<file path="src/rtl/cpm_pkg.sv">
// rtl/cpm_pkg.sv - shared state encoding and saturation constant for clock_period_monitor
package cpm_pkg;

  typedef enum logic [1:0] {
    IDLE,
    WAIT1,
    MEASURE,
    HOLD
  } cpm_state_e;

  // All-ones value of a cnt_w-bit counter; computed at 64 bits so cnt_w=32 does not overflow.
  function automatic logic [63:0] cpm_sat_value(input int unsigned cnt_w);
    return (64'd1 << cnt_w) - 64'd1;
  endfunction

endpackage

</file>
<file path="src/rtl/clock_period_monitor_if.sv">
// rtl/clock_period_monitor_if.sv - measurement result valid/ready channel
interface clock_period_monitor_if #(
  parameter int unsigned CNT_W = 16
);

  logic             meas_valid;
  logic             meas_ready;
  logic [CNT_W-1:0] period;
  logic [CNT_W-1:0] high_time;

  modport master (
    output meas_valid,
    output period,
    output high_time,
    input  meas_ready
  );

  modport slave (
    input  meas_valid,
    input  period,
    input  high_time,
    output meas_ready
  );

endinterface

</file>
<file path="src/rtl/cpm_sync_edge.sv">
// rtl/cpm_sync_edge.sv - mon_clk synchronizer plus history flop producing rise/fall strobes
module cpm_sync_edge #(
  parameter int unsigned SYNC_STAGES = 2
) (
  input  logic clk,
  input  logic rst,
  input  logic mon_clk,
  output logic rise,
  output logic fall
);

  logic [SYNC_STAGES-1:0] sync_q;
  logic                   hist_q;
  logic                   sync_bit;

  assign sync_bit = sync_q[SYNC_STAGES-1];

  always_ff @(posedge clk or posedge rst) begin
    if (rst) begin
      sync_q <= '0;
      hist_q <= 1'b0;
    end else begin
      sync_q <= {sync_q[SYNC_STAGES-2:0], mon_clk};
      hist_q <= sync_bit;
    end
  end

  assign rise = sync_bit & ~hist_q;
  assign fall = ~sync_bit & hist_q;

endmodule

</file>
<file path="src/rtl/clock_period_monitor.sv">
// rtl/clock_period_monitor.sv - measures period/high time of mon_clk in clk cycles; CPM_DUTY_CHECK_EN adds duty_err
module clock_period_monitor
  import cpm_pkg::*;
#(
  parameter int unsigned CNT_W       = 16,
  parameter int unsigned EXP_PERIOD  = 6,
  parameter int unsigned TOLERANCE   = 0,
  parameter int unsigned SYNC_STAGES = 2
) (
  input  logic                   clk,
  input  logic                   rst,
  input  logic                   mon_clk,
  input  logic                   enable,
  input  logic                   clr_err,
  clock_period_monitor_if.master meas,
  output logic                   period_err,
  output logic                   overrun,
`ifdef CPM_DUTY_CHECK_EN
  output logic                   duty_err,
`endif
  output logic                   timeout
);

  localparam logic [CNT_W-1:0] CNT_MAX = CNT_W'(cpm_sat_value(CNT_W));
  localparam logic [CNT_W-1:0] CNT_ONE = CNT_W'(1);
  localparam logic [CNT_W:0]   EXP_EXT = (CNT_W+1)'(EXP_PERIOD);
  localparam logic [CNT_W:0]   TOL_EXT = (CNT_W+1)'(TOLERANCE);

  cpm_state_e       state_q, state_d;
  logic             rise, fall;
  logic [CNT_W-1:0] cnt_q, hi_lat_q;
  logic             pend_q;
  logic [CNT_W-1:0] pend_period_q, pend_high_q;
  logic             valid_q;
  logic [CNT_W-1:0] period_q, high_q;

  logic             active, sat, accept, load, defer, drop;
  logic [CNT_W-1:0] load_period, load_high;
  logic [CNT_W:0]   p_ext, period_dev;
  logic             period_bad;

  cpm_sync_edge #(
    .SYNC_STAGES (SYNC_STAGES)
  ) u_sync_edge (
    .clk     (clk),
    .rst     (rst),
    .mon_clk (mon_clk),
    .rise    (rise),
    .fall    (fall)
  );

  assign meas.meas_valid = valid_q;
  assign meas.period     = period_q;
  assign meas.high_time  = high_q;

  always_ff @(posedge clk or posedge rst) begin
    if (rst) state_q <= IDLE;
    else     state_q <= state_d;
  end

  // A rise that coincides with a completed handshake is deferred one cycle (defer/pend_q)
  // so the consumer never sees a result overwritten under an accepted beat.
  always_comb begin
    state_d = state_q;
    load    = 1'b0;
    defer   = 1'b0;
    drop    = 1'b0;
    active  = (state_q == MEASURE) || (state_q == HOLD);
    sat     = active && !rise && (cnt_q == CNT_MAX);
    accept  = valid_q && meas.meas_ready;
    if (!enable) begin
      state_d = IDLE;
    end else begin
      case (state_q)
        IDLE:  state_d = WAIT1;
        WAIT1: if (rise) state_d = MEASURE;
        MEASURE, HOLD: begin
          if (pend_q) begin
            load    = 1'b1;
            state_d = HOLD;
          end else if (rise) begin
            if (accept) begin
              defer   = 1'b1;
              state_d = MEASURE;
            end else if (valid_q) begin
              drop = 1'b1;
            end else begin
              load    = 1'b1;
              state_d = HOLD;
            end
          end else if (sat) begin
            state_d = WAIT1;
          end else if (accept && (state_q == HOLD)) begin
            state_d = MEASURE;
          end
        end
        default: state_d = IDLE;
      endcase
    end
  end

  always_comb begin
    load_period = pend_q ? pend_period_q : cnt_q;
    load_high   = pend_q ? pend_high_q : hi_lat_q;
    p_ext       = {1'b0, load_period};
    period_dev  = (p_ext >= EXP_EXT) ? (p_ext - EXP_EXT) : (EXP_EXT - p_ext);
    period_bad  = period_dev > TOL_EXT;
  end

`ifdef CPM_DUTY_CHECK_EN
  localparam logic [CNT_W+1:0] DUTY_LIM = (CNT_W+2)'(2 * TOLERANCE + 1);
  logic [CNT_W+1:0] two_high, p2_ext, duty_dev;
  logic             duty_bad;

  always_comb begin
    two_high = {1'b0, load_high, 1'b0};
    p2_ext   = {2'b00, load_period};
    duty_dev = (two_high >= p2_ext) ? (two_high - p2_ext) : (p2_ext - two_high);
    duty_bad = duty_dev > DUTY_LIM;
  end

  always_ff @(posedge clk or posedge rst) begin
    if (rst) duty_err <= 1'b0;
    else     duty_err <= (load && duty_bad) || (duty_err && !clr_err);
  end
`endif

  always_ff @(posedge clk or posedge rst) begin
    if (rst) begin
      cnt_q         <= '0;
      hi_lat_q      <= '0;
      pend_q        <= 1'b0;
      pend_period_q <= '0;
      pend_high_q   <= '0;
      valid_q       <= 1'b0;
      period_q      <= '0;
      high_q        <= '0;
      period_err    <= 1'b0;
      overrun       <= 1'b0;
      timeout       <= 1'b0;
    end else begin
      if (rise)                             cnt_q <= CNT_ONE;
      else if (active && cnt_q != CNT_MAX)  cnt_q <= cnt_q + CNT_ONE;

      if (active && fall) hi_lat_q <= cnt_q;

      pend_q <= defer;
      if (defer) begin
        pend_period_q <= cnt_q;
        pend_high_q   <= hi_lat_q;
      end

      if (!enable)     valid_q <= 1'b0;
      else if (load)   valid_q <= 1'b1;
      else if (accept) valid_q <= 1'b0;

      if (load) begin
        period_q <= load_period;
        high_q   <= load_high;
      end

      // Sticky flags: a set in the same cycle as clr_err wins.
      period_err <= (load && period_bad) || (period_err && !clr_err);
      overrun    <= drop || (overrun && !clr_err);
      timeout    <= (enable && sat) || (timeout && !clr_err);
    end
  end

endmodule
</file>
<file path="src/flat_wrapper.sv">
// flat-port wrapper written by rule: the top's interface ports become plain ports
module clock_period_monitor_flat import cpm_pkg::*;
#(
  parameter int unsigned CNT_W       = 16,
  parameter int unsigned EXP_PERIOD  = 6,
  parameter int unsigned TOLERANCE   = 0,
  parameter int unsigned SYNC_STAGES = 2
)
  (clk, rst, mon_clk, enable, clr_err, period_err, overrun, timeout, meas_meas_valid, meas_period, meas_high_time, meas_meas_ready);
  clock_period_monitor_if #(.CNT_W(CNT_W)) meas_i ();
  input  logic clk;
  input  logic rst;
  input  logic mon_clk;
  input  logic enable;
  input  logic clr_err;
  output logic period_err;
  output logic overrun;
  output logic timeout;
  output wire logic [$bits(meas_i.meas_valid)-1:0] meas_meas_valid;
  output wire logic [$bits(meas_i.period)-1:0] meas_period;
  output wire logic [$bits(meas_i.high_time)-1:0] meas_high_time;
  input wire logic [$bits(meas_i.meas_ready)-1:0] meas_meas_ready;
  assign meas_meas_valid = meas_i.meas_valid;
  assign meas_period = meas_i.period;
  assign meas_high_time = meas_i.high_time;
  assign meas_i.meas_ready = meas_meas_ready;
  clock_period_monitor #(.CNT_W(CNT_W), .EXP_PERIOD(EXP_PERIOD), .TOLERANCE(TOLERANCE), .SYNC_STAGES(SYNC_STAGES)) u_core (.clk(clk), .rst(rst), .mon_clk(mon_clk), .enable(enable), .clr_err(clr_err), .meas(meas_i), .period_err(period_err), .overrun(overrun), .timeout(timeout));
endmodule
</file>
<file path="config.mk">
export PLATFORM = asap7
export DESIGN_NAME = clock_period_monitor_flat
export DESIGN_NICKNAME = d
export VERILOG_FILES = /design/src/rtl/cpm_pkg.sv /design/src/rtl/clock_period_monitor_if.sv /design/src/rtl/cpm_sync_edge.sv /design/src/rtl/clock_period_monitor.sv /design/src/flat_wrapper.sv
export SDC_FILE = /design/constraint.sdc
export NUM_CORES = 1
export LEC_CHECK = 0
export ABC_AREA = 1
export BUFFER_PORTS_ARGS = -buffer_cell BUFx2_ASAP7_75t_R
export CAP_MARGIN = 30
export CORE_MARGIN = 0.75
export CORE_UTILIZATION = 44
export CORNER = BC
export CTS_CLUSTER_DIAMETER = 40
export DETAILED_ROUTE_END_ITERATION = 12
export PLACE_DENSITY_LB_ADDON = 0.2
export RECOVER_POWER = 100
export SETUP_SLACK_MARGIN = 10.0
export SYNTH_ARGS = -nofsm -noshare
export SYNTH_HDL_FRONTEND = slang
export SYNTH_SLANG_ARGS = --single-unit
</file>
<file path="constraint.sdc">
# times in ps, capacitances in fF
create_clock -name clk -period 367 [get_ports clk]
set_clock_uncertainty 5 [all_clocks]
set_input_delay 55.05 -clock clk [delete_from_list [all_inputs] [get_ports clk]]
set_output_delay 55.05 -clock clk [all_outputs]
set_load 2 [all_outputs]
</file>
==> metrics, run 1 <==
pwr dens=14,210 mW/mm2; Syn Inst Count=560; hold buffers post-CTS=1; synth unique cells=30; Initial Util=44.66%; Reg2Reg Launch Point=u_core.u_sync_edge.sync_q[1]; crit end category=flip-flop; via count=4,967; clock sinks=106; first-pass GRT wire length=2.250 mm; # Post-CTS Setup Buffers=0; Reg2Reg Capture Point=u_core.pend_period_q[5]; NumNets Final=705; initial drt markers=105; DP Area=87.70 um2; hold slack final=7.726 ps; Netlist Area Pre-Place=78.81 um2; f_max=3203 MHz; ys async rst share=100.0%; final std cells w/o fill=802; Finish-stage setup viols=0; #FFs+latches synth=106; Slew headroom=-12.91%; share of cells above drive strength 1=16.48%; YS warnings=1; routed wire length=1.331 mm; Crit path arrival time=353 ps; max-slew violations=107; vias in the first global route=4,701; # port buffers=41; Worst Setup SP=u_core.u_sync_edge.sync_q[1]; diode count=0; detailed-route DRC error count=0; core area=176.5 um2; H-tree Lvls=3; largest cells by area after synthesis=DFFASRHQNx1, AO21x1, NOR2x1; TritonRoute pass-1 iters=4; clock buffer count from CTS=9; status=finished with violations; Clock transition at path regs=23 ps; worst-skew pair later-pin latency=50 ps; Final Instance Area=89.48 um2; Worst VDD drop=3.502 mV; Vias per Instance=6.193; Setup CP Type=flip-flop to flip-flop; CTS Buffer Depth=2; die area=221.5 um2; Primary FF master, synth=DFFASRHQNx1; Die Span X=14.88 um; Die Height=14.88 um; post-route ant nets=0; Root Buffer=BUFx4; num ports=42; worst setup path endpoint=u_core.pend_period_q[5]; most numerous cell in the Yosys netlist=AO21x1; MaxCap Viol Count=1; most frequent cells after synthesis=AO21x1, DFFASRHQNx1, NOR2x1; CTS tree=built; Tcrit/Tclk final=85.06%; crit path launch type=flip-flop; Syn Area/Cell=0.1407 um2; fin crit period=312.2 ps; count of final hold-check violations=0; failing checks=max-capacitance violations, max-slew violations; Worst Tran Pin Value=361.3 ps; setup TNS=0 ps; placed insts=785; share of the synthesized area in the top cell type=50.99%; crit-path max FO=44; Avg WL per Cell=1.660 um; min-delay worst type=input pin to flip-flop; Fillers=988; GP Congestion=0.5454; R2R depth=7; sequential area share after synthesis=50.99%; synth-to-layout area growth=13.54%; largest net degree at the start of global routing=107; Total Routing Usage GR=7.730%; critical path required time=408 ps; Row Count=49; flop2flop setup slack=55 ps; Congestion Overflow GR=0; post-CTS sizing=0; HPWL after detailed placement=930.1 um; unrepaired setup endpoints after global routing=false; P_leak=42.20 nW; Yosys top cell by area=DFFASRHQNx1
==> cell usage in the layout, fill, tap and decap left out, types with 2 or more instances in the layout <==
cell type,instances
AO21x1,111
NOR2x1,106
DFFASRHQNx1,106
TIEHIx1,106
INVx1,84
BUFx2,45
NAND2x1,33
AND2x2,19
OA21x2,16
OAI21x1,14
AOI21x1,9
BUFx4,9
NOR2x2,6
AND3x1,5
AND4x1,5
NAND2x2,4
BUFx12,3
INVx2,2
NAND3x1,2
AOI211x1,2
NOR3x1,2
BUFx3,2
BUFx6f,2
==> stage by stage <==
step	power [mW]	setup WS (ps)	util [%]
4_1_cts	1.281	100.3	50.90
3_3_place_gp	1.007	106.0	49.70
5_1_grt	1.320	47.16	50.71
6_report	1.271	54.83	50.71
3_5_place_dp	1.010	103.6	49.70
2_1_floorplan	0.9035	111.7	-
==> worst max-delay path, cell delays in order (launching register included) <==
cell,delay (ps)
DFFASRHQNx1,41
INVx1,18
NAND2x2,21
INVx1,60
AND4x2,65
BUFx6f,34
NOR2x1,16
AO21x1,18
==> kinds of logic (layout without fill, tap and decap cells) <==
| group | after synthesis | in the layout | synth area share, % |
|---|---|---|---|
| and+or+nand+nor | 185 | 185 | 22.00 |
| AOI/OAI and AO/OA | 156 | 156 | 18.98 |
| buffers and inverters | 111 | 150 | 7.771 |
| DFF | 106 | 106 | 50.99 |
| other | 1 | 106 | 0.05550 |
| xor gates and xnor gates | 1 | 1 | 0.2035 |
==> flip-flops by register name, indices dropped and copies added, names as in the netlist, 2 cells and up <==
name	cells
u_core.cnt_q	16
u_core.hi_lat_q	16
u_core.meas.high_time	16
u_core.meas.period	16
u_core.pend_high_q	16
u_core.pend_period_q	16
u_core.state_q	2
u_core.u_sync_edge.sync_q	2
==> area by class of cell <==
| type | count | area [um2] | area share [%] |
|---|---|---|---|
| flip-flops and latches | 106 | 40.18 | 44.91 |
| multi-input cells | 342 | 32.29 | 36.09 |
| tie cells | 106 | 4.636 | 5.182 |
| inverters | 86 | 3.791 | 4.237 |
| repair buffers | 48 | 3.674 | 4.106 |
| well taps | 98 | 2.858 | 3.194 |
| clock buffers | 14 | 1.866 | 2.086 |
| clock inverters | 2 | 0.1750 | 0.1955 |
==> routing by layer <==
layer  global-route usage [%]  up-vias  wire, um
M1                          -     1928         -
M2                      18.37     2815       555
M3                      15.25      180       667
M4                      2.053       44        74
M5                      2.253        0        33
M6                          0        0         0
M7                          0        -         0
==> worst min-delay path by stage <==
| stage | startpoint | end | depth (start not counted) | slack (ps) |
|---|---|---|---|---|
| 2_1_floorplan | u_core.u_sync_edge.sync_q[0] | u_core.u_sync_edge.sync_q[1] | 1 | 26 |
| 3_3_place_gp | u_core.u_sync_edge.sync_q[0] | u_core.u_sync_edge.sync_q[1] | 1 | 27 |
| 3_5_place_dp | u_core.u_sync_edge.sync_q[0] | u_core.u_sync_edge.sync_q[1] | 1 | 28 |
| 4_1_cts | mon_clk | u_core.u_sync_edge.sync_q[0] | 2 | 6 |
| 5_1_grt | mon_clk | u_core.u_sync_edge.sync_q[0] | 2 | 5 |
| 6_report | mon_clk | u_core.u_sync_edge.sync_q[0] | 2 | 8 |
==> power breakdown <==
group          switching [mW]  internal, mW  leakage (nW)
clock network           0.143         0.133          1.70
logic                   0.220         0.200          28.4
registers              0.0715         0.503          12.1
total                   0.434         0.837          42.2
No activity file was read; power rests on OpenSTA's default activity.
==> inputs of run 2 (changes only) <==
--- a/config.mk
+++ b/config.mk
@@ -9,7 +9,7 @@
 export BUFFER_PORTS_ARGS = -buffer_cell BUFx2_ASAP7_75t_R
 export CAP_MARGIN = 30
 export CORE_MARGIN = 0.75
-export CORE_UTILIZATION = 44
+export CORE_UTILIZATION = 61
 export CORNER = BC
 export CTS_CLUSTER_DIAMETER = 40
 export DETAILED_ROUTE_END_ITERATION = 12
==> constraint.sdc (replaced) <==
# times in ps, capacitances in fF
create_clock -name clk -period 290 [get_ports clk]
set_clock_uncertainty 5 [all_clocks]
set_input_delay 43.5 -clock clk [delete_from_list [all_inputs] [get_ports clk]]
set_output_delay 43.5 -clock clk [all_outputs]
set_load 2 [all_outputs]
==> run 2 against run 1 <==
The flow now finishes without violations. Hold slack worse by 0.44 ps. Combinational power rose by 27%. Wire length is 1.4% higher. Largest power group unchanged. Largest cell class unchanged. First-iteration DRC count grew 57%. Global-route usage grew 3.0 points.
==> metrics, run 2 (synthesized netlist as in run 1, its figures left out) <==
Slew headroom=23.94% (was -12.91%); Reg2Reg Launch Point=u_core.u_sync_edge.sync_q[1] (unchanged); slowest stage delay, CP=52 ps (was 65 ps); setup TNS=0 ps (unchanged); GR Layer Usage M4=1.919% (was 2.053%); first-pass GRT wire length=2.274 mm (was 2.250 mm); largest net degree at the start of global routing=52 (was 107); Critical Path, Cell by Cell=INVx1 > NAND2x2 > INVx4 > AO21x1 > AND3x2 > BUFx2 > NOR2x1 > AO21x1 (was INVx1 > NAND2x2 > INVx1 > AND4x2 > BUFx6f > NOR2x1 > AO21x1); Root Buffer=BUFx4 (unchanged); HPWL after detailed placement=1.009 mm (was 930.1 um); gr busiest metal=M2 (unchanged); commonest non-fill, non-tap cell in the layout=AO21x1 (unchanged); NumNets Final=713 (was 705); critical path required time=330 ps (was 408 ps); Avg WL per Cell=1.699 um (was 1.660 um); Most Frequent Cell on Critical Path=AO21x1 (was INVx1); # Post-CTS Setup Buffers=0 (unchanged); max-slew violations=0 (was 107); multi-input logic area=32.34 um2 (was 32.29 um2); Die Height=12.87 um (was 14.88 um); DP Area=87.96 um2 (was 87.70 um2); logic gate share of total power=33.8% (was 33.1%); f_max=3766 MHz (was 3203 MHz); die area=165.5 um2 (was 221.5 um2); TritonRoute pass-1 iters=3 (was 4); Row Count=41 (was 49); detailed-route DRC error count=0 (unchanged); Initial Util=62.78% (was 44.66%); status=finished, final reports clean (was finished with violations); pwr dens=17,640 mW/mm2 (was 14,210 mW/mm2); crit-path leading delay family=simple AND/OR/NAND/NOR gates (was buffers and inverters); Total Routing Usage GR=10.75% (was 7.730%); diode count=0 (unchanged); P_leak=42.55 nW (was 42.20 nW); routed wire length=1.349 mm (was 1.331 mm); Worst path slowest cell=AND3x2 (was AND4x2); Setup CP Type=flip-flop to flip-flop (unchanged); Int Pwr=1.036 mW (was 0.8370 mW); Finish-stage setup viols=0 (unchanged); clock sinks=106 (unchanged); post-route ant nets=0 (unchanged); Reg power frac=46.0% (was 45.2%); CTS Buffer Depth=2 (unchanged); unrepaired setup endpoints after global routing=false (unchanged); initial drt markers=165 (was 105); Congestion Overflow GR=0 (unchanged); Final Instance Area=89.52 um2 (was 89.48 um2); Worst VDD drop=6.078 mV (was 3.502 mV); min-delay worst type=input pin to flip-flop (unchanged); M2 Use GR=25.87% (was 18.37%); Worst Tran Pin Value=243.4 ps (was 361.3 ps); most frequent cells in the layout=AO21x1, DFFASRHQNx1, TIEHIx1, NOR2x1, INVx1 (was AO21x1, NOR2x1, DFFASRHQNx1, TIEHIx1, INVx1); clock group share of total power=20.1% (was 21.7%); H-tree Lvls=3 (unchanged); Die Span X=12.87 um (was 14.88 um); Overall Power=1.580 mW (was 1.271 mW); count of final hold-check violations=0 (unchanged); crit end category=flip-flop (unchanged); register area=40.18 um2 (unchanged); Util after Layout=71.31% (was 50.71%); MaxCap Viol Count=0 (was 1); Net Sw Frac=34.38% (was 34.15%); # port buffers=41 (unchanged); num ports=42 (unchanged); Worst Setup SP=u_core.u_sync_edge.sync_q[1] (unchanged); GP Congestion=0.5489 (was 0.5454); share of cells above drive strength 1=17.42% (was 16.48%); core area=125.5 um2 (was 176.5 um2); worst-skew pair later-pin latency=50 ps (about the same); vias in the first global route=4,775 (was 4,701); Buf/Inv on CP=3 (unchanged); Fillers=683 (was 988); synth-to-layout area growth=13.60% (was 13.54%); Net Sw Power=0.5431 mW (was 0.4340 mW); post-place setup slack=39.34 ps (was 103.6 ps); Crit path arrival time=306 ps (was 353 ps); Vias per Instance=6.416 (was 6.193); crit path launch type=flip-flop (unchanged); clock buffer count from CTS=9 (unchanged); Tcrit/Tclk final=91.57% (was 85.06%); M3 GRT Util=21.96% (was 15.25%); Clock transition at path regs=20 ps (was 23 ps); crit-path max FO=22 (was 44); Final WS setup=24.46 ps (was 54.83 ps); fin crit period=265.5 ps (was 312.2 ps); HP Start=clr_err (was mon_clk); CTS tree=built (unchanged); via count=5,094 (was 4,967)
## run 2: cell types whose count changed in the layout (fill, tap and decap cells not counted), sizes merged
cell  delta
BUF      +9
INV      -1
## run 2: worst paths after layout
path	cells after the start	slack, ps	end
worst max-delay path	8	24	u_core.meas.high_time[11]
worst min-delay path	4	7	u_core.period_err
worst max register to register	8	24	u_core.meas.high_time[11]
worst min register to register	1	27	u_core.u_sync_edge.sync_q[1]
max in group asynchronous	3	126	u_core.cnt_q[10]
min in group asynchronous	2	48	u_core.meas.period[14]
## run 2: metrics by stage
step	hold WS, ps	std cells
6_report	7.286	794
2_1_floorplan	25.83	665
3_5_place_dp	27.09	776
5_1_grt	4.829	794
4_1_cts	5.166	794
3_3_place_gp	27.18	776
## run 2: layout make-up
| type | instances | share of cell area [%] |
|---|---|---|
| clock buffers | 15 | 1.971 |
| multi-input cells | 342 | 36.12 |
| flip-flops and latches | 106 | 44.89 |
| repair buffers | 56 | 4.821 |
| clock inverters | 1 | 0.08143 |
| inverters | 86 | 4.267 |
| tie cells | 106 | 5.179 |
| well taps | 82 | 2.671 |
## run 2: worst min-delay path: stages
cell and delay, ps:
BUFx2 10, INVx1 7, NAND2x1 8, NAND2x1 6
## run 2: layer usage
layer	up-vias	share of wire (%)	wire length [um]
M7	-	0	0
M3	303	52	695
M6	0	0	0
M2	2803	37	501
M5	0	2.4	33
M1	1944	-	-
M4	44	8.7	118
## run 2: power by group through the flow
| stage | clock network, mW | registers, mW | logic (mW) |
|---|---|---|---|
| global route | 0.334 | 0.735 | 0.564 |
| finish | 0.318 | 0.727 | 0.534 |
| floorplan | 0 | 0.733 | 0.411 |
| global placement | 0 | 0.739 | 0.531 |
| CTS | 0.320 | 0.727 | 0.540 |
| detailed placement | 0 | 0.741 | 0.538 |
## run 2: repair_timing
action                                  4_1_cts  5_1_grt
endpoints found under the setup margin        0        0
hold buffers                                  2        0
endpoints found under the hold margin         1        0
resized for setup                             0        0
